This design was run with modified .lib files in place of the original ASAP7 PDK's. Gate delays, capacitances and power were changed (see the excerpt below), so these are not the results of the original ASAP7. The PDK's .lef, .gds and wire RC files are unchanged.

<file path="config.mk">
export PLATFORM = asap7
export DESIGN_NAME = counter_run_controller
export DESIGN_NICKNAME = d
export VERILOG_FILES = /design/src/rtl/counter_run_controller.sv
export SDC_FILE = /design/constraint.sdc
export NUM_CORES = 1
export LEC_CHECK = 0
export ABC_AREA = 1
export BUFFER_PORTS_ARGS = -buffer_cell BUFx2_ASAP7_75t_R
export CORE_MARGIN = 1.5
export CORE_UTILIZATION = 50
export CORNER = TC
export CTS_CLUSTER_DIAMETER = 10
export DETAILED_ROUTE_END_ITERATION = 7
export PLACE_DENSITY = 0.72
export SYNTH_ARGS = -nofsm -noshare
export SYNTH_HDL_FRONTEND = slang
export SYNTH_SLANG_ARGS = --single-unit
export TC_NLDM_LIB_FILES = /design/modified/asap7sc7p5t_AO_RVT_TT_nldm_211120.lib /design/modified/asap7sc7p5t_INVBUF_RVT_TT_nldm_220122.lib /design/modified/asap7sc7p5t_OA_RVT_TT_nldm_211120.lib /design/modified/asap7sc7p5t_SIMPLE_RVT_TT_nldm_211120.lib /design/modified/asap7sc7p5t_SEQ_RVT_TT_nldm_220123.lib
</file>
<file path="constraint.sdc">
# times in ps, capacitances in fF
create_clock -name clk -period 395 [get_ports clk]
set_input_delay 79 -clock clk [delete_from_list [all_inputs] [get_ports clk]]
set_output_delay 79 -clock clk [all_outputs]
set_load 2 [all_outputs]
</file>
<file path="src/rtl/counter_run_controller.sv">
// rtl/counter_run_controller.sv - run controller sequencing an N-bit counter with prescaled ticks
// Config is latched at start; all outputs come from registers.
module counter_run_controller #(
  parameter int N          = 4,
  parameter int PRESCALE_W = 4
) (
  input  logic                  clk,
  input  logic                  reset,
  input  logic                  start,
  input  logic                  stop,
  input  logic                  pause,
  input  logic [N-1:0]          limit,
  input  logic                  dir,
  input  logic                  auto_reload,
  input  logic [PRESCALE_W-1:0] prescale,
  output logic [N-1:0]          count,
  output logic                  busy,
  output logic                  paused,
  output logic                  tc,
  output logic                  done
);

  typedef enum logic [1:0] {S_IDLE, S_RUN, S_PAUSE, S_DONE} state_t;

  state_t                state_q, state_d;
  logic [N-1:0]          count_q, count_d;
  logic [PRESCALE_W-1:0] pre_q, pre_d;
  logic [N-1:0]          lim_q, lim_d;
  logic                  dir_q, dir_d;
  logic                  ar_q, ar_d;
  logic [PRESCALE_W-1:0] ps_q, ps_d;
  logic                  tc_q, tc_d;
  logic                  busy_q, busy_d;
  logic                  paused_q, paused_d;
  logic                  done_q, done_d;
  logic                  tick;
  logic [N-1:0]          terminal;

  assign tick     = (pre_q == ps_q);
  assign terminal = dir_q ? '0 : lim_q;

  always_comb begin
    state_d = state_q;
    count_d = count_q;
    pre_d   = pre_q;
    lim_d   = lim_q;
    dir_d   = dir_q;
    ar_d    = ar_q;
    ps_d    = ps_q;
    tc_d    = 1'b0;

    case (state_q)
      S_IDLE, S_DONE: begin
        if (stop) begin
          state_d = S_IDLE;
          count_d = '0;
          pre_d   = '0;
        end else if (start) begin
          state_d = S_RUN;
          lim_d   = limit;
          dir_d   = dir;
          ar_d    = auto_reload;
          ps_d    = prescale;
          count_d = dir ? limit : '0;
          pre_d   = '0;
        end
      end
      S_RUN, S_PAUSE: begin
        if (stop) begin
          state_d = S_IDLE;
          count_d = '0;
          pre_d   = '0;
        end else if (pause) begin
          state_d = S_PAUSE;
        end else begin
          // Leaving PAUSE counts on the same edge so a pause costs exactly its length.
          state_d = S_RUN;
          pre_d   = tick ? '0 : pre_q + 1'b1;
          if (tick) begin
            if (count_q == terminal) begin
              tc_d = 1'b1;
              if (ar_q) begin
                count_d = dir_q ? lim_q : '0;
              end else begin
                state_d = S_DONE;
              end
            end else begin
              count_d = dir_q ? count_q - 1'b1 : count_q + 1'b1;
            end
          end
        end
      end
      default: state_d = S_IDLE;
    endcase

    busy_d   = (state_d == S_RUN) || (state_d == S_PAUSE);
    paused_d = (state_d == S_PAUSE);
    done_d   = (state_d == S_DONE);
  end

  always_ff @(posedge clk or posedge reset) begin
    if (reset) begin
      state_q  <= S_IDLE;
      count_q  <= '0;
      pre_q    <= '0;
      lim_q    <= '0;
      dir_q    <= 1'b0;
      ar_q     <= 1'b0;
      ps_q     <= '0;
      tc_q     <= 1'b0;
      busy_q   <= 1'b0;
      paused_q <= 1'b0;
      done_q   <= 1'b0;
    end else begin
      state_q  <= state_d;
      count_q  <= count_d;
      pre_q    <= pre_d;
      lim_q    <= lim_d;
      dir_q    <= dir_d;
      ar_q     <= ar_d;
      ps_q     <= ps_d;
      tc_q     <= tc_d;
      busy_q   <= busy_d;
      paused_q <= paused_d;
      done_q   <= done_d;
    end
  end

  assign count  = count_q;
  assign busy   = busy_q;
  assign paused = paused_q;
  assign tc     = tc_q;
  assign done   = done_q;

endmodule

</file>
<file path="asap7_excerpts/config.mk">
# Some lines of asap7/config.mk
# The design's config.mk overrides what is set with ?=.
export DONT_USE_CELLS          = *x1p*_ASAP7* *xp*_ASAP7*
export DONT_USE_CELLS          += SDF* ICG*
export IO_PLACER_H             ?= M4
export IO_PLACER_V             ?= M5
export PLACE_DENSITY ?= 0.60
export MIN_ROUTING_LAYER       ?= M2
export MIN_CLK_ROUTING_LAYER   ?= M4
export MAX_ROUTING_LAYER       ?= M7
</file>
<file path="asap7_excerpts/tech.lef">
# Some lines of asap7/lef/asap7_tech_1x_201209.lef
LAYER M1
  TYPE ROUTING ;
  DIRECTION VERTICAL ;
  PITCH 0.036 ;
  WIDTH 0.018 ;
END M1
LAYER M2
  TYPE ROUTING ;
  DIRECTION HORIZONTAL ;
  WIDTH 0.018 ;
  PITCH 0.045 0.036 ;
END M2
LAYER M3
  TYPE ROUTING ;
  DIRECTION VERTICAL ;
  PITCH 0.036 ;
  WIDTH 0.018 ;
END M3
LAYER M4
  TYPE ROUTING ;
  DIRECTION HORIZONTAL ;
  PITCH 0.048 ;
  WIDTH 0.024 ;
END M4
LAYER M5
  TYPE ROUTING ;
  DIRECTION VERTICAL ;
  PITCH 0.048 ;
  WIDTH 0.024 ;
END M5
LAYER M6
  TYPE ROUTING ;
  DIRECTION HORIZONTAL ;
  PITCH 0.064 ;
  WIDTH 0.032 ;
END M6
LAYER M7
  TYPE ROUTING ;
  DIRECTION VERTICAL ;
  PITCH 0.064 ;
  WIDTH 0.032 ;
  TYPE ROUTING ;
  DIRECTION VERTICAL ;
END M7
# Some lines of asap7/lef/asap7sc7p5t_28_R_1x_220121a.lef
SITE asap7sc7p5t
  CLASS CORE ;
  SIZE 0.054 BY 0.270 ;
END asap7sc7p5t
</file>
<file path="asap7_excerpts/setRC.tcl">
# Some lines of asap7/setRC.tcl
# Resistance in kohm and capacitance in fF, per um of wire. Final timing uses extracted values instead.
set_layer_rc -layer M2 -resistance 4.62311E-02 -capacitance 1.84542E-01
set_layer_rc -layer M3 -resistance 3.63251E-02 -capacitance 1.53955E-01
set_layer_rc -layer M4 -resistance 2.03083E-02 -capacitance 1.89434E-01
set_layer_rc -layer M5 -resistance 1.93005E-02 -capacitance 1.71593E-01
set_layer_rc -layer M6 -resistance 1.18619E-02 -capacitance 1.76146E-01
set_layer_rc -layer M7 -resistance 1.25311E-02 -capacitance 1.47030E-01
set_wire_rc -signal -resistance 3.23151E-02 -capacitance 1.73323E-01
set_wire_rc -clock -resistance 5.13971E-02 -capacitance 1.44549E-01
</file>
<file path="asap7_excerpts/modified/cells.lib">
/* modified .lib (not the original values) */
/* Excerpt of the modified library that the flow read. Cells: for some kinds of gate, the type with
   the most total area after synthesis of the first run. Some cells of the worst setup path after
   synthesis of the first run are included. Some of that path's arcs have their delay table, with
   only the index points near the path's slews and loads. Where several tables fit an arc's edges,
   the slowest sets its delay; tables that set no delay on this path are left out. The other tables
   are samples, cut to their first index points. Units and nominal conditions, the same in each
   file, are given once. Other cells, attributes and tables are omitted. */
/* /design/modified/asap7sc7p5t_AO_RVT_TT_nldm_211120.lib (modified) */
library (asap7sc7p5t_AO_RVT_TT_nldm_211120) {
  delay_model : table_lookup;
  capacitive_load_unit (1,ff);
  leakage_power_unit : "1pW";
  time_unit : "1ps";
  voltage_unit : "1V";
  input_threshold_pct_fall : 50;
  input_threshold_pct_rise : 50;
  nom_voltage : 0.7;
  output_threshold_pct_fall : 50;
  output_threshold_pct_rise : 50;
  slew_lower_threshold_pct_fall : 10;
  slew_lower_threshold_pct_rise : 10;
  slew_upper_threshold_pct_fall : 90;
  slew_upper_threshold_pct_rise : 90;
  lu_table_template (delay_template_7x7_x1) {
    variable_1 : input_net_transition;
    variable_2 : total_output_net_capacitance;
  }
  power_lut_template (power_template_7x7_x1) {
    variable_1 : input_transition_time;
    variable_2 : total_output_net_capacitance;
  }
  cell (AO21x1_ASAP7_75t_R) {
    area : 0.08748;
    leakage_power () {
      value : 197.773;
    }
    pin (Y) {
      direction : output;
      function : "(A1 * A2) + (B)";
      timing () {
        related_pin : "B";
        timing_sense : positive_unate;
        timing_type : combinational;
        when : "(!A1 * A2)";
        cell_rise (delay_template_7x7_x1) {
          index_1 ("40, 80, 160");
          index_2 ("0.72, 1.44");
          values ( \
            "25.3452, 28.8724", \
            "31.6519, 35.2668", \
            "39.8205, 43.6604" \
          );
        }
      }
      internal_power () {
        related_pin : "B";
        when : "(!A1 * !A2)";
        rise_power (power_template_7x7_x1) {
          index_1 ("5, 10, 20");
          index_2 ("0.72, 1.44, 2.88");
          values ( \
            "0.104104, 0.10828, 0.111698", \
            "0.0998194, 0.103759, 0.107303", \
            "0.0956211, 0.0989415, 0.103414" \
          );
        }
      }
    }
    pin (A1) {
      direction : input;
      capacitance : 0.489302;
    }
    pin (A2) {
      direction : input;
      capacitance : 0.501618;
    }
    pin (B) {
      direction : input;
      capacitance : 0.502249;
    }
  }
  cell (AOI21x1_ASAP7_75t_R) {
    area : 0.11664;
    pin (Y) {
      direction : output;
      function : "(!A1 * !B) + (!A2 * !B)";
      timing () {
        related_pin : "A2";
        timing_sense : negative_unate;
        timing_type : combinational;
        cell_rise (delay_template_7x7_x1) {
          index_1 ("10, 20");
          index_2 ("0.36, 0.72");
          values ( \
            "11.4296, 13.0197", \
            "13.9654, 15.8103" \
          );
        }
      }
    }
    pin (A1) {
      direction : input;
      capacitance : 0.979018;
    }
    pin (A2) {
      direction : input;
      capacitance : 0.847694;
    }
    pin (B) {
      direction : input;
      capacitance : 0.998246;
    }
  }
  cell (AOI22x1_ASAP7_75t_R) {
    area : 0.1458;
    pin (Y) {
      direction : output;
      function : "(!A1 * !B1) + (!A1 * !B2) + (!A2 * !B1) + (!A2 * !B2)";
      timing () {
        related_pin : "B2";
        timing_sense : negative_unate;
        timing_type : combinational;
        when : "(!A1 * !A2 * B1)";
        cell_fall (delay_template_7x7_x1) {
          index_1 ("5, 10, 20, 40");
          index_2 ("5.76, 11.52");
          values ( \
            "26.7537, 45.1035", \
            "28.5645, 46.8569", \
            "32.0612, 50.5796", \
            "39.8497, 58.2021" \
          );
        }
      }
    }
    pin (A1) {
      direction : input;
      capacitance : 0.9427;
    }
    pin (A2) {
      direction : input;
      capacitance : 1.06081;
    }
    pin (B1) {
      direction : input;
      capacitance : 0.86016;
    }
    pin (B2) {
      direction : input;
      capacitance : 0.986788;
    }
  }
}
/* /design/modified/asap7sc7p5t_INVBUF_RVT_TT_nldm_220122.lib (modified) */
library (asap7sc7p5t_INVBUF_RVT_TT_nldm_211120) {
  lu_table_template (delay_template_7x7_x1) {
    variable_1 : input_net_transition;
    variable_2 : total_output_net_capacitance;
  }
  cell (BUFx12f_ASAP7_75t_R) {
    area : 0.26244;
    leakage_power () {
      value : 1391.53;
    }
    pin (Y) {
      direction : output;
      function : "A";
      timing () {
        related_pin : "A";
        timing_sense : positive_unate;
        timing_type : combinational;
        cell_rise (delay_template_7x7_x1) {
          index_1 ("5, 10");
          index_2 ("5.76, 11.52");
          values ( \
            "24.1461, 28.2626", \
            "26.968, 31.0797" \
          );
        }
      }
    }
    pin (A) {
      direction : input;
      capacitance : 2.55374;
    }
  }
  cell (INVx1_ASAP7_75t_R) {
    area : 0.04374;
    leakage_power () {
      value : 52.182;
    }
    pin (Y) {
      direction : output;
      function : "!A";
      timing () {
        related_pin : "A";
        timing_sense : negative_unate;
        timing_type : combinational;
        cell_rise (delay_template_7x7_x1) {
          index_1 ("40, 80, 160");
          index_2 ("2.88, 5.76");
          values ( \
            "38.9658, 55.1474", \
            "53.4622, 74.961", \
            "73.2242, 103.184" \
          );
        }
      }
    }
    pin (A) {
      direction : input;
      capacitance : 0.743914;
    }
  }
}
/* /design/modified/asap7sc7p5t_OA_RVT_TT_nldm_211120.lib (modified) */
library (asap7sc7p5t_OA_RVT_TT_nldm_211120) {
  lu_table_template (delay_template_7x7_x1) {
    variable_1 : input_net_transition;
    variable_2 : total_output_net_capacitance;
  }
  cell (OAI21x1_ASAP7_75t_R) {
    area : 0.11664;
    leakage_power () {
      value : 193.317;
    }
    pin (Y) {
      direction : output;
      function : "(!A1 * !A2) + (!B)";
      timing () {
        related_pin : "A1";
        timing_sense : negative_unate;
        timing_type : combinational;
        cell_rise (delay_template_7x7_x1) {
          index_1 ("5, 10");
          index_2 ("0.72, 1.44");
          values ( \
            "16.4272, 20.9584", \
            "18.8393, 23.4159" \
          );
        }
      }
    }
    pin (A1) {
      direction : input;
      capacitance : 1.44612;
    }
    pin (A2) {
      direction : input;
      capacitance : 1.23825;
    }
    pin (B) {
      direction : input;
      capacitance : 1.6259;
    }
  }
}
/* /design/modified/asap7sc7p5t_SIMPLE_RVT_TT_nldm_211120.lib (modified) */
library (asap7sc7p5t_SIMPLE_RVT_TT_nldm_211120) {
  lu_table_template (delay_template_7x7_x1) {
    variable_1 : input_net_transition;
    variable_2 : total_output_net_capacitance;
  }
  power_lut_template (power_template_7x7_x1) {
    variable_1 : input_transition_time;
    variable_2 : total_output_net_capacitance;
  }
  cell (AND2x4_ASAP7_75t_R) {
    area : 0.1458;
    leakage_power () {
      value : 260.629;
    }
    pin (Y) {
      direction : output;
      function : "(A * B)";
      timing () {
        related_pin : "A";
        timing_sense : positive_unate;
        timing_type : combinational;
        cell_rise (delay_template_7x7_x1) {
          index_1 ("5, 10, 20");
          index_2 ("2.88, 5.76, 11.52");
          values ( \
            "22.4922, 26.732, 34.1379", \
            "23.9214, 28.1697, 35.5755", \
            "26.5967, 30.8282, 38.2434" \
          );
        }
      }
    }
    pin (A) {
      direction : input;
      capacitance : 1.1967;
    }
    pin (B) {
      direction : input;
      capacitance : 1.15411;
    }
  }
  cell (FAx1_ASAP7_75t_R) {
    area : 0.20412;
    leakage_power () {
      value : 233.408;
    }
    pin (CON) {
      direction : output;
      function : "(!A * !B) + (!A * !CI) + (!B * !CI)";
      timing () {
        related_pin : "A";
        timing_sense : negative_unate;
        timing_type : combinational;
        cell_rise (delay_template_7x7_x1) {
          index_1 ("5, 10");
          index_2 ("0.72, 1.44, 2.88");
          values ( \
            "18.6521, 24.1236, 35.0069", \
            "20.2058, 25.7295, 36.5994" \
          );
        }
      }
    }
    pin (SN) {
      direction : output;
      function : "(A * B * !CI) + (A * !B * CI) + (!A * B * CI) + (!A * !B * !CI)";
    }
    pin (A) {
      direction : input;
      capacitance : 2.15581;
    }
    pin (B) {
      direction : input;
      capacitance : 2.35612;
    }
    pin (CI) {
      direction : input;
      capacitance : 1.76346;
    }
  }
  cell (NAND2x1_ASAP7_75t_R) {
    area : 0.08748;
    leakage_power () {
      value : 135.941;
    }
    pin (Y) {
      direction : output;
      function : "(!A) + (!B)";
      timing () {
        related_pin : "B";
        timing_sense : negative_unate;
        timing_type : combinational;
        cell_rise (delay_template_7x7_x1) {
          index_1 ("20, 40, 80");
          index_2 ("2.88, 5.76");
          values ( \
            "28.5409, 43.0295", \
            "37.6566, 52.6884", \
            "51.2644, 70.412" \
          );
        }
      }
    }
    pin (A) {
      direction : input;
      capacitance : 1.20802;
    }
    pin (B) {
      direction : input;
      capacitance : 1.2082;
    }
  }
  cell (NOR2x1_ASAP7_75t_R) {
    area : 0.08748;
    leakage_power () {
      value : 118.991;
    }
    pin (Y) {
      direction : output;
      function : "(!A * !B)";
      timing () {
        related_pin : "A";
        timing_sense : negative_unate;
        timing_type : combinational;
        cell_rise (delay_template_7x7_x1) {
          index_1 ("5, 10");
          index_2 ("0.72, 1.44, 2.88");
          values ( \
            "12.6298, 16.4477, 23.9691", \
            "14.6759, 18.524, 26.0845" \
          );
        }
      }
      internal_power () {
        related_pin : "B";
        rise_power (power_template_7x7_x1) {
          index_1 ("5, 10");
          index_2 ("0.72, 1.44");
          values ( \
            "0.216677, 0.220923", \
            "0.209807, 0.216342" \
          );
        }
      }
    }
    pin (A) {
      direction : input;
      capacitance : 1.16158;
    }
    pin (B) {
      direction : input;
      capacitance : 1.17993;
    }
  }
  cell (OR3x1_ASAP7_75t_R) {
    area : 0.08748;
    leakage_power () {
      value : 76.0656;
    }
    pin (Y) {
      direction : output;
      function : "(A) + (B) + (C)";
      timing () {
        related_pin : "A";
        timing_sense : positive_unate;
        timing_type : combinational;
        cell_rise (delay_template_7x7_x1) {
          index_1 ("5, 10, 20");
          index_2 ("0.72, 1.44, 2.88");
          values ( \
            "12.9056, 15.874, 21.5153", \
            "14.531, 17.4939, 23.144", \
            "17.3197, 20.2898, 25.9461" \
          );
        }
      }
    }
    pin (A) {
      direction : input;
      capacitance : 0.591509;
    }
    pin (B) {
      direction : input;
      capacitance : 0.553062;
    }
    pin (C) {
      direction : input;
      capacitance : 0.553348;
    }
  }
  cell (TIEHIx1_ASAP7_75t_R) {
    area : 0.04374;
    leakage_power () {
      value : 1.20126;
    }
    pin (H) {
      direction : output;
      function : "1";
    }
  }
  cell (XOR2x2_ASAP7_75t_R) {
    area : 0.16038;
    leakage_power () {
      value : 294.333;
    }
    pin (Y) {
      direction : output;
      function : "(A * !B) + (!A * B)";
      timing () {
        related_pin : "A";
        timing_sense : positive_unate;
        timing_type : combinational;
        when : "!B";
        cell_rise (delay_template_7x7_x1) {
          index_1 ("5, 10");
          index_2 ("1.44, 2.88, 5.76");
          values ( \
            "28.6687, 33.5308, 41.8636", \
            "30.17, 35.0287, 43.3614" \
          );
        }
      }
    }
    pin (A) {
      direction : input;
      capacitance : 1.13263;
    }
    pin (B) {
      direction : input;
      capacitance : 1.1956;
    }
  }
}
/* /design/modified/asap7sc7p5t_SEQ_RVT_TT_nldm_220123.lib (modified) */
library (asap7sc7p5t_SEQ_RVT_TT_nldm_220123) {
  lu_table_template (delay_template_7x7) {
    variable_1 : input_net_transition;
    variable_2 : total_output_net_capacitance;
  }
  power_lut_template (passive_power_template_7x1) {
    variable_1 : input_transition_time;
  }
  cell (DFFASRHQNx1_ASAP7_75t_R) {
    area : 0.37908;
    leakage_power () {
      value : 265.471;
    }
    pin (QN) {
      direction : output;
      function : "IQN";
      timing () {
        related_pin : "CLK";
        timing_sense : non_unate;
        timing_type : rising_edge;
        cell_fall (delay_template_7x7) {
          index_1 ("5, 10");
          index_2 ("5.76, 11.52");
          values ( \
            "117.742, 149.3", \
            "120.267, 151.831" \
          );
        }
      }
    }
    pin (CLK) {
      direction : input;
      capacitance : 0.481415;
      internal_power () {
        when : "(!D * !RESETN * !SETN * !QN)";
        rise_power (passive_power_template_7x1) {
          index_1 ("5, 10, 20");
          values ( \
            "0.218951, 0.216569, 0.212567" \
          );
        }
      }
    }
    pin (D) {
      direction : input;
      capacitance : 0.584146;
    }
    pin (RESETN) {
      direction : input;
      capacitance : 0.769382;
    }
    pin (SETN) {
      direction : input;
      capacitance : 1.12263;
    }
    ff (IQN,IQNN) {
      clear : "!SETN";
      clocked_on : "CLK";
      next_state : "!D";
      preset : "!RESETN";
    }
  }
}
</file>
# results with the modified .lib
# Word-level counts from Yosys, hierarchy flattened
# Index checks and enable logic that the tools add are counted.
# word_totals
reg_bits	24
latchBits	0
ram_bits	0
rom_bits	0
in_bits	15
out_inout_bits	8
elab_cells	65
memories	0
# op_classes
n_addsub	3
mul	0
div_mod_pow	0
n_lt_le_gt_ge	0
eq_ne	12
shift	0
mux	31
bitwise	1
reduce_logical	7
# op_table
op	n
4-bit two-way mux	16
4-bit case mux with 2 select lines	2
2-bit two-way mux	7
3-bit inequality test, second input constant	3
4-bit by 1-bit adder with 4-bit output, second input constant	2
2-bit equality test, second input constant	4
4-bit equality test	2
1-bit two-way mux	5
2-bit by 1-bit equality test with 1-bit output, second input constant	2
4-bit inequality test, second input constant	1
2-bit case mux with 2 select lines	1
4-bit AND reduction	1
2-bit OR reduction	2
4-bit by 1-bit subtractor with 4-bit output, second input constant	1
3-bit AND reduction	1
2-bit zero test	1
2-bit AND reduction	1
1-bit logical OR	1
1-bit inverter	1

# Depth between registers and ports, before layout
# Gate-level depths: netlist of the first run.
# logic_depth
depth_word	9
mapped_depth	9

# Worst setup path after synthesis of the first run
# No wires, ideal clock.
# synth_path
path_kind	register -> register
start	reg count_q[0] (netlist: count[0])
end	reg count_q[2] (netlist: count[2])
setup_time_ps	40.3
arrival_ps	346.1
required_ps	354.7
slack_ps	8.6
path_stages_with_launch	8
n_path_buf	0
period_less_slack_ps	386.4
cell_sequence	DFFASRHQNx1 -> INVx1 -> AO21x1 -> AOI22x1 -> NAND2x1 -> AO21x1 -> NAND2x1 -> AOI21x1
# synth_via
elab_chain_len	7
# synth_rtl
element	line_no	source
start: declaration	26	logic [N-1:0] count_q, count_d;
start signal: assignment	116	count_q <= count_d;
4-bit by 1-bit adder with 4-bit output or 4-bit by 1-bit subtractor with 4-bit output (tied branches)	88	count_d = dir_q ? count_q - 1'b1 : count_q + 1'b1;
4-bit two-way mux	88	
4-bit two-way mux	80	if (count_q == terminal) begin
4-bit two-way mux	79	if (tick) begin
4-bit two-way mux	73	end else if (pause) begin
4-bit two-way mux	69	if (stop) begin
4-bit case mux with 2 select lines	52	case (state_q)
# Several ways; a longest one is shown, not always the timed one. The select of a mux whose other input is x is not followed.
# A chain may end at the register's enable or synchronous reset.

# Worst setup path after layout of the first run
# layout_path
start	reg dir_q
end	reg count_q[3] (netlist: count[3])
# layout_via
elab_chain_len	7
# layout_rtl
element	line_no	source
start: declaration	29	logic dir_q, dir_d;
start signal: assignment	119	dir_q <= dir_d;
4-bit two-way mux, on equally long branches	40, 83	
4-bit equality test or 4-bit two-way mux (tied branches)	80, 82	
4-bit two-way mux	80	
4-bit two-way mux	79	
4-bit two-way mux	73	
4-bit two-way mux	69	
4-bit case mux with 2 select lines	52	
# Several ways; a longest one is shown, not always the timed one. The select of a mux whose other input is x is not followed.

# The excerpt's cells in the synthesized netlist of the first run
# synth_cells_by_type
cell_type	n	total_area_um2
DFFASRHQNx1	24	9.098
AO21x1	20	1.750
AOI21x1	14	1.633
NOR2x1	15	1.312
INVx1	24	1.050
NAND2x1	12	1.050
XOR2x2	5	0.802
OR3x1	7	0.612
BUFx12f	2	0.525
AND2x4	3	0.437
AOI22x1	3	0.437
FAx1	1	0.204
OAI21x1	1	0.117
TIEHIx1	1	0.044
types not in the excerpt (22)	39	4.870
all cells	171	23.940

# Cell delays on the worst setup path before layout of the first run
# No wires, ideal clock.
# synth_path_start
path_kind	register -> register
launch_clk_at_ps	0.0
# synth_arcs
cell_type	pins	edges	input_slew_ps	fanout	output_load_fF	cell_delay_ps
DFFASRHQNx1	CLK->QN	rise->fall	0.0	6	5.98	116.4
INVx1	A->Y	fall->rise	84.4	3	3.09	56.2
AO21x1	B->Y	rise->rise	65.6	1	0.97	30.6
AOI22x1	B2->Y	rise->fall	15.2	6	7.62	36.3
NAND2x1	B->Y	fall->rise	61.9	5	3.53	49.0
AO21x1	B->Y	rise->rise	61.6	1	1.21	31.2
NAND2x1	B->Y	rise->fall	17.3	1	0.85	12.8
AOI21x1	A2->Y	fall->rise	14.4	1	0.58	13.6
# synth_path_end
arrival_ps	346.1
required_ps	354.7
slack_ps	8.6

# results with the modified .lib
==> flow_metrics.env, run 1 <==
export IMPL_outcome="finished with violations"
export IMPL_violations="negative setup slack"
export IMPL_syn_to_final_growth_pct=23.4
export IMPL_grt_use_total_pct=5.71
export IMPL_setup_viol=5
export IMPL_cts_tree="built"
export IMPL_synth_simple_gate_area_share_pct=24.8
export IMPL_fill_cells=248
export IMPL_drt_iter0_drc=31
export IMPL_die_y_um=9.92
export IMPL_die_w_um=9.92
export IMPL_h_tree_depth=1
export IMPL_rows=25
export IMPL_drive_above_1_share_pct=33.6
export IMPL_mostFrequentLayoutCell="BUFx2"
export IMPL_synth_fa_ha_area_share_pct=0.853
export IMPL_routed_via_count=1676
export IMPL_rsz0062_at_grt="true"
export IMPL_layout_cells_non_filler=288
export IMPL_start_kind="flop"
export IMPL_yosysSeqAreaShare_pct=38.0
export IMPL_ys_ff_latch=24
export IMPL_whs_path_depth=2
export IMPL_wl_um=450
export IMPL_drv_cap=0
export IMPL_clockRootBuffer="BUFx2"
export IMPL_synth_area_um2=23.9
export IMPL_num_io_pins=23
export IMPL_clk_latency_ps=85
export IMPL_final_cell_mix="28 x BUFx2, 24 x INVx1, 24 x DFFASRHQNx1, 24 x TIEHIx1, 20 x AO21x1"
export IMPL_critPathKind="flop to flop"
export IMPL_cp_slowest_stage_delay_ps=153
export IMPL_grt_pass1_wl_um=737
export IMPL_cp_arrival_ps=459
export IMPL_regArea_um2=9.10
export IMPL_relSlewSlack_pct=61.4
export IMPL_ff2ff_setup_slack_ps=-4
export IMPL_period_minus_slack_ps=399
export IMPL_hold_slack_ps=8.19
export IMPL_rr_startpoint="dir_q"
export IMPL_wl_per_cell_um=1.56
export IMPL_post_place_cells=269
export IMPL_rr_worst_depth=6
export IMPL_hold_end="lim_q[3]"
export IMPL_critPathRequiredTime_ps=455
export IMPL_synth_cell_type_count=36
export IMPL_worstMarginPinSlew_ps=124
export IMPL_nets=255
export IMPL_hold_class="input port to flop"
export IMPL_gr_total_overflow=0
export IMPL_synth_xor_area_share_pct=4.02
export IMPL_ant_nets=0
export IMPL_crit_fanout=8
export IMPL_min_from="limit[3]"
export IMPL_synth_compound_area_share_pct=23.1
export IMPL_multi_input_area_um2=12.7
export IMPL_clock_sinks=24
export IMPL_avgSynthCellArea_um2=0.140
export IMPL_initial_core_util_pct=51.7
export IMPL_endpoint_kind="flop"
export IMPL_cts_made_buffers=3
export IMPL_hpwl_um=357
export IMPL_antennaDiodeCount=0
export IMPL_dr_pass1_iters=2
export IMPL_grt_max_degree=25
export IMPL_fin_crit_sh_pct=101
export IMPL_core_um2=46.3
export IMPL_slew_violations=0
export IMPL_fmax_mhz=2510
export IMPL_dieArea_um2=98.4
export IMPL_vias_per_cell=5.82
export IMPL_clkTransAtPathRegs_ps=70
export IMPL_r2r_end="count[3]"
export IMPL_power_density_nw_per_um2=8190
export IMPL_ys_warn_count=1
export IMPL_drc=0
export IMPL_port_buffers=22
export IMPL_hold_viol=0
export IMPL_clock_path_buffers=2
export IMPL_netlist_instances=171
export IMPL_setup_ws_ps=-3.79
export IMPL_crit_chain="INVx4, OR3x1, AOI22x1, NAND2x1, AO21x1, AOI21x1"
export IMPL_skew_ps=8.35
export IMPL_vdd_drop_max_mv=1.71
export IMPL_gp_congestion=0.495
export IMPL_p_leak_nw=26.0
export IMPL_slowest_stage="DFFASRHQNx1"
export IMPL_synth_comb_area_leader="simple AND/OR/NAND/NOR gates"
export IMPL_grt_pass1_vias=1626
## worst max-delay path: cells and delay by family, from the launching register on
kind	cells	cell delay, ps
flip-flops	1	153
AND/OR/NAND/NOR	2	85
AO/OA/AOI/OAI	3	103
buffers and inverters	1	32
## metrics by stage
stage / setup TNS [ps] / power (mW) / area [um^2] / setup WS, ps / util [%]
finish: -8.06 / 0.242 / 29.6 / -3.79 / 63.8
global route: -83.9 / 0.252 / 29.6 / -17.9 / 63.8
CTS: 0 / 0.236 / 28.9 / 0.197 / 62.4
detailed placement: -15.1 / 0.196 / 27.8 / -7.75 / 60.1
global placement: -9.66 / 0.194 / 27.8 / -4.86 / 60.1
floorplan: 0 / 0.177 / 24.9 / 8.56 / -
## how the worst max path moves through the flow
stage                     startpoint       end  slack, ps
final                          dir_q  count[3]         -4
after global routing           dir_q  count[3]        -18
after CTS                      dir_q  count[3]        0.2
after detailed placement  state_q[0]  count[2]         -8
after global placement    state_q[0]  count[3]         -5
after floorplan             count[0]  count[2]          9
## report_power, final
group / switching (mW) / total, mW / internal (mW)
logic: 0.0744 / 0.138 / 0.0636
registers: 0.0157 / 0.0728 / 0.0571
clock network: 0.0240 / 0.0311 / 0.00710
total: 0.114 / 0.242 / 0.128
## Yosys cell counts, drive strengths merged
cell | instances | area, um^2
INV | 27 | 1.27
DFFASRHQN | 24 | 9.10
AO21 | 22 | 1.95
NOR2 | 17 | 1.60
AOI21 | 14 | 1.63
NAND2 | 13 | 1.20
OR3 | 8 | 0.714
AND2 | 5 | 0.612
AND3 | 5 | 0.554
BUF | 5 | 0.904
XOR2 | 5 | 0.802
AOI211 | 4 | 0.700
OR2 | 4 | 0.350
AOI22 | 3 | 0.437
NAND3 | 3 | 0.481
OR4 | 3 | 0.321
AO31 | 2 | 0.467
AND4 | 1 | 0.102
AO32 | 1 | 0.117
FA | 1 | 0.204
OA21 | 1 | 0.102
OAI21 | 1 | 0.117
TIEHI | 1 | 0.0437
XNOR2 | 1 | 0.160
## final cells by class
cell class,instances,area share (%)
clock buffer,3,0.740
clock inverter,1,0.247
inverter,27,4.29
multi-input combinational,114,43.0
sequential,24,30.8
tap,50,4.93
tie,24,3.55
timing repair buffer,45,12.5
## metal layers
layer  part of all wire [%]  routed length (um)  track usage, %
M5                      4.2                  19            1.87
M6                        0                   0               0
M4                      6.0                  27            1.56
M2                       38                 169            11.9
M7                        0                   0               0
M3                       52                 233            12.3
## state kept, by name, indices dropped and copies added (netlist names)
name,cells
lim_q,4
busy,1
paused,1
ps_q,4
pre_q,4
ar_q,1
tc,1
state_q,2
done,1
dir_q,1
count,4
## timing repair
action / 4_1_cts / 5_1_grt
resized for setup: 2 / 4
setup buffers: 8 / 2
pin swaps: 7 / 0
hold endpoints to repair: 0 / 5
hold buffers: 0 / 5
endpoints found under the setup margin: 7 / 8
## logic make-up after synthesis
group,after synthesis
flops,24
xor+xnor,6
compound gates,48
simple gates,59
other cells,1
buf+inv,32
fa+ha+maj,1
Power figures use the tool's default switching activity.
==> run 2: changes to the inputs <==
--- a/config.mk
+++ b/config.mk
@@ -13,6 +13,7 @@
 export CTS_CLUSTER_DIAMETER = 10
 export DETAILED_ROUTE_END_ITERATION = 7
 export PLACE_DENSITY = 0.72
+export SETUP_SLACK_MARGIN = 2.0
 export SYNTH_ARGS = -nofsm -noshare
 export SYNTH_HDL_FRONTEND = slang
 export SYNTH_SLANG_ARGS = --single-unit
# results with the modified .lib
==> run 2 against run 1 <==
Net effect: the run still ends with negative setup slack unresolved; power rose by 0.56%; core utilization rose by 0.22 points; die area did not move; critical path type unchanged; highest routed layer unchanged.
==> flow_metrics.env, run 2 (same netlist as run 1, synthesis figures left out) <==
export IMPL_slowest_stage="DFFASRHQNx1"
export IMPL_relSlewSlack_pct=61.3
export IMPL_h_tree_depth=1
export IMPL_slew_violations=0
export IMPL_cp_slowest_stage_delay_ps=155
export IMPL_critPathRequiredTime_ps=460
export IMPL_hold_viol=0
export IMPL_wl_um=450
export IMPL_period_minus_slack_ps=398
export IMPL_p_leak_nw=26.1
export IMPL_num_io_pins=23
export IMPL_cts_tree="built"
export IMPL_die_y_um=9.92
export IMPL_antennaDiodeCount=0
export IMPL_post_place_cells=269
export IMPL_grt_pass1_wl_um=736
export IMPL_grt_use_total_pct=5.71
export IMPL_clock_sinks=24
export IMPL_initial_core_util_pct=51.7
export IMPL_drc=0
export IMPL_layout_cells_non_filler=288
export IMPL_drive_above_1_share_pct=34.0
export IMPL_fmax_mhz=2510
export IMPL_fin_util_pct=64.1
export IMPL_gp_congestion=0.495
export IMPL_vias_per_cell=5.78
export IMPL_clkTransAtPathRegs_ps=72
export IMPL_routed_via_count=1664
export IMPL_clk_latency_ps=85
export IMPL_fin_crit_sh_pct=101
export IMPL_mostFrequentLayoutCell="BUFx2"
export IMPL_start_kind="flop"
export IMPL_clockRootBuffer="BUFx2"
export IMPL_die_w_um=9.92
export IMPL_final_cell_mix="28 x BUFx2, 24 x DFFASRHQNx1, 24 x TIEHIx1"
export IMPL_power_density_nw_per_um2=8200
export IMPL_outcome="finished with violations"
export IMPL_crit_chain="INVx4, OR3x1, AOI22x1, NAND2x1, AOI21x1, NAND2x1, AO21x2"
export IMPL_cp_arrival_ps=464
export IMPL_wl_per_cell_um=1.56
export IMPL_fill_cells=248
export IMPL_dr_pass1_iters=2
export IMPL_cts_made_buffers=3
export IMPL_endpoint_kind="flop"
export IMPL_drt_iter0_drc=44
export IMPL_hold_slack_ps=7.06
export IMPL_cp_common_cell="NAND2x1"
export IMPL_rsz0062_at_grt="true"
export IMPL_hpwl_um=357
export IMPL_grt_pass1_vias=1620
export IMPL_crit_fanout=8
export IMPL_port_buffers=22
export IMPL_skew_ps=7.62
export IMPL_nets=255
export IMPL_critPathKind="flop to flop"
export IMPL_gr_total_overflow=0
export IMPL_syn_to_final_growth_pct=23.9
export IMPL_ant_nets=0
export IMPL_setup_ws_ps=-3.23
export IMPL_core_um2=46.3
export IMPL_rows=25
export IMPL_dieArea_um2=98.4
export IMPL_clock_path_buffers=2
export IMPL_grt_max_degree=25
export IMPL_setup_viol=4
export IMPL_vdd_drop_max_mv=1.73
export IMPL_hold_class="input port to flop"
export IMPL_worstMarginPinSlew_ps=124
export IMPL_drv_cap=0
export IMPL_violations="negative setup slack"
==> run 2: cell count changes in the layout (fill, tap and decap cells not counted) <==
cell,previous run,this run
INVx1,24,23
INVx2,1,2
OR2x2,4,3
OR2x6,0,1
==> run 2: power by group <==
part | total [mW] | switching (mW) | leakage (nW) | internal [mW]
logic | 0.139 | 0.0745 | 22.1 | 0.0643
registers | 0.0730 | 0.0159 | 3.54 | 0.0571
clock network | 0.0315 | 0.0244 | 0.426 | 0.00711
==> run 2: worst max-delay path: cells and delay by family, from the launching register on <==
family | cells | cell delay (ps)
buffers and inverters | 1 | 37
flip-flops | 1 | 155
AND/OR/NAND/NOR | 3 | 100
AO/OA/AOI/OAI | 3 | 85
==> run 2: worst paths after layout <==
kind / startpoint / end / slack (ps) / depth (start not counted)
max: dir_q / count[0] / -3 / 7
min: limit[3] / lim_q[3] / 7 / 2
max reg2reg: dir_q / count[0] / -3 / 7
min reg2reg: pre_q[2] / pre_q[2] / 107 / 1
max in group asynchronous: reset / dir_q / 331 / 3
min in group asynchronous: reset / busy / 25 / 3
==> run 2: routing by layer <==
| layer | global-route usage, % | routed length [um] | vias up |
|---|---|---|---|
| M6 | 0 | 0 | 0 |
| M4 | 1.56 | 25 | 18 |
| M1 | - | - | 670 |
| M3 | 12.3 | 235 | 68 |
| M7 | 0 | 0 | - |
| M2 | 11.9 | 169 | 908 |
| M5 | 1.87 | 19 | 0 |
==> run 2: cell type report <==
type / instances / area (um^2) / share of cell area [%]
Timing Repair Buffer: 45 / 3.69 / 12.4
Inverter: 27 / 1.28 / 4.33
Tap cell: 50 / 1.46 / 4.92
Multi-Input combinational cell: 114 / 12.8 / 43.1
Clock inverter: 1 / 0.0729 / 0.246
Sequential cell: 24 / 9.10 / 30.7
Clock buffer: 3 / 0.219 / 0.737
Tie cell: 24 / 1.05 / 3.54
==> run 2: what timing repair did <==
action,4_1_cts,5_1_grt
setup buffers,8,2
hold buffers,0,5
endpoints found under the hold margin,0,5
gates cloned,0,0
endpoints found under the setup margin,7,10
gates resized for setup,3,5
pin swaps,6,1
==> run 2: stage by stage <==
| stage | setup slack (ps) | TNS, ps | cell area (um^2) | total power, mW |
|---|---|---|---|---|
| 4_1_cts | 0.257 | 0 | 29.0 | 0.237 |
| 5_1_grt | -17.1 | -77.7 | 29.7 | 0.253 |
| 3_3_place_gp | -4.86 | -9.66 | 27.8 | 0.194 |
| 2_1_floorplan | 8.56 | 0 | 24.9 | 0.177 |
| 6_report | -3.23 | -8.35 | 29.7 | 0.243 |
| 3_5_place_dp | -7.75 | -15.1 | 27.8 | 0.196 |
==> run 3: changes to the inputs <==
--- a/config.mk
+++ b/config.mk
@@ -7,7 +7,6 @@
 export LEC_CHECK = 0
 export ABC_AREA = 1
 export BUFFER_PORTS_ARGS = -buffer_cell BUFx2_ASAP7_75t_R
-export CORE_MARGIN = 1.5
 export CORE_UTILIZATION = 50
 export CORNER = TC
 export CTS_CLUSTER_DIAMETER = 10
==> constraint.sdc (replaced) <==
# times in ps, capacitances in fF
create_clock -name clk -period 470 [get_ports clk]
set_input_delay 94 -clock clk [delete_from_list [all_inputs] [get_ports clk]]
set_output_delay 94 -clock clk [all_outputs]
set_load 2 [all_outputs]
# results with the modified .lib
==> run 3 against run 2 <==
Net effect: power fell by 24%; global-route usage rose by 0.85 points; cell count fell by 7.3%; die area fell by 19%; wire length fell by 12%; the run now ends clean; critical path depth fell by 5; combinational power fell by 32%; worst hold slack improved by 9.0 ps; first-iteration DRC count fell by 70%; worst setup slack improved by 43 ps; clock skew rose by 1.2 ps; core utilization fell by 4.5 points.
==> flow_metrics.env, run 3 (same netlist as run 1, synthesis figures left out) <==
export IMPL_outcome="completed"
export IMPL_gr_total_overflow=0
export IMPL_initial_core_util_pct=51.7
export IMPL_p_leak_nw=21.5
export IMPL_stdcell_area_um2=27.6
export IMPL_setup_viol=0
export IMPL_clk_latency_ps=85
export IMPL_comb_power_share_pct=50.9
export IMPL_grt_pass1_vias=1514
export IMPL_h_tree_depth=1
export IMPL_syn_to_final_growth_pct=15.2
export IMPL_endpoint_kind="primary output"
export IMPL_place_ws_ps=61.7
export IMPL_clock_sinks=24
export IMPL_ant_nets=0
export IMPL_crit_fanout=6
export IMPL_fill_cells=242
export IMPL_pwr_share_seq_pct=34.8
export IMPL_clkTransAtPathRegs_ps=74
export IMPL_mostFrequentLayoutCell="BUFx2"
export IMPL_cp_arrival_ps=336
export IMPL_regArea_um2=9.10
export IMPL_clock_path_buffers=2
export IMPL_num_io_pins=23
export IMPL_fmax_mhz=2320
export IMPL_rr_startpoint="dir_q"
export IMPL_rsz0062_at_grt="false"
export IMPL_slew_violations=0
export IMPL_drc=0
export IMPL_dr_pass1_iters=2
export IMPL_die_y_um=8.92
export IMPL_tns_ps=0
export IMPL_clockRootBuffer="BUFx2"
export IMPL_wl_per_cell_um=1.49
export IMPL_post_cts_repair_setup_buffers=0
export IMPL_grt_use_total_pct=6.56
export IMPL_grt_max_degree=25
export IMPL_swShare_pct=49.1
export IMPL_wl_um=398
export IMPL_p_int_mw=0.0944
export IMPL_drv_cap=0
export IMPL_nets=234
export IMPL_hold_slack_ps=16.1
export IMPL_relSlewSlack_pct=55.6
export IMPL_cts_hold_buf=0
export IMPL_core_um2=46.3
export IMPL_critPathKind="flop to primary output"
export IMPL_post_place_cells=263
export IMPL_layout_cells_non_filler=267
export IMPL_start_kind="flop"
export IMPL_vias_per_cell=5.92
export IMPL_rows=25
export IMPL_skew_ps=8.81
export IMPL_p_total_mw=0.185
export IMPL_cts_resized=0
export IMPL_hold_viol=0
export IMPL_placed_cell_area_um2=27.3
export IMPL_routed_via_count=1581
export IMPL_period_minus_slack_ps=430
export IMPL_port_buffers=22
export IMPL_fin_util_pct=59.6
export IMPL_cts_made_buffers=3
export IMPL_hold_class="input port to flop"
export IMPL_drt_iter0_drc=13
export IMPL_power_density_nw_per_um2=6730
export IMPL_fin_crit_sh_pct=91.5
export IMPL_drive_above_1_share_pct=26.3
export IMPL_grt_pass1_wl_um=670
export IMPL_multi_input_area_um2=12.6
export IMPL_setup_ws_ps=39.8
export IMPL_switchingPower_mw=0.0910
export IMPL_antennaDiodeCount=0
export IMPL_crit_start="count[0]"
export IMPL_die_w_um=8.92
export IMPL_hpwl_um=326
export IMPL_critPathRequiredTime_ps=376
export IMPL_vdd_drop_max_mv=1.51
export IMPL_dieArea_um2=79.5
export IMPL_gp_congestion=0.511
export IMPL_final_cell_mix="25 x BUFx2, 24 x INVx1, 24 x DFFASRHQNx1, 24 x TIEHIx1, 20 x AO21x1"
export IMPL_worstMarginPinSlew_ps=142
export IMPL_cts_tree="built"
export IMPL_power_frac_clock_pct=14.3
export IMPL_min_from="prescale[2]"
run 3: path summary, 6_finish.rpt:
kind	to	slack, ps	cells after the start
min reg2reg	pre_q[2]	102	1
max in group asynchronous	lim_q[3]	387	3
min	ps_q[2]	16	2
max	count[0]	40	2
min in group asynchronous	pre_q[2]	41	3
max reg2reg	count[0]	50	7
run 3: cell type report:
class                           instances  area share [%]
Inverter                               27            4.60
Clock inverter                          1           0.264
Multi-Input combinational cell        114            45.8
Sequential cell                        24            33.0
Tie cell                               24            3.81
Tap cell                               50            5.29
Timing Repair Buffer                   24            6.45
Clock buffer                            3           0.793
run 3: metal layers:
metal	up-vias	track usage [%]	routed length (um)
M7	-	0	0
M6	0	0	0
M5	0	2.03	14
M4	14	1.78	29
M3	80	14.0	208
M2	859	13.9	145
M1	628	-	-
run 3: worst max-delay path, cell delays in order (launching register included):
cell and delay, ps:
DFFASRHQNx1 150, INVx1 47, BUFx2 52
run 3: power by group through the flow:
stage / Clock, mW / Sequential [mW] / Combinational [mW]
finish: 0.0264 / 0.0646 / 0.0944
global placement: 0 / 0.0656 / 0.0929
detailed placement: 0 / 0.0658 / 0.0942
CTS: 0.0268 / 0.0645 / 0.0944
global route: 0.0282 / 0.0654 / 0.0986
floorplan: 0 / 0.0625 / 0.0867
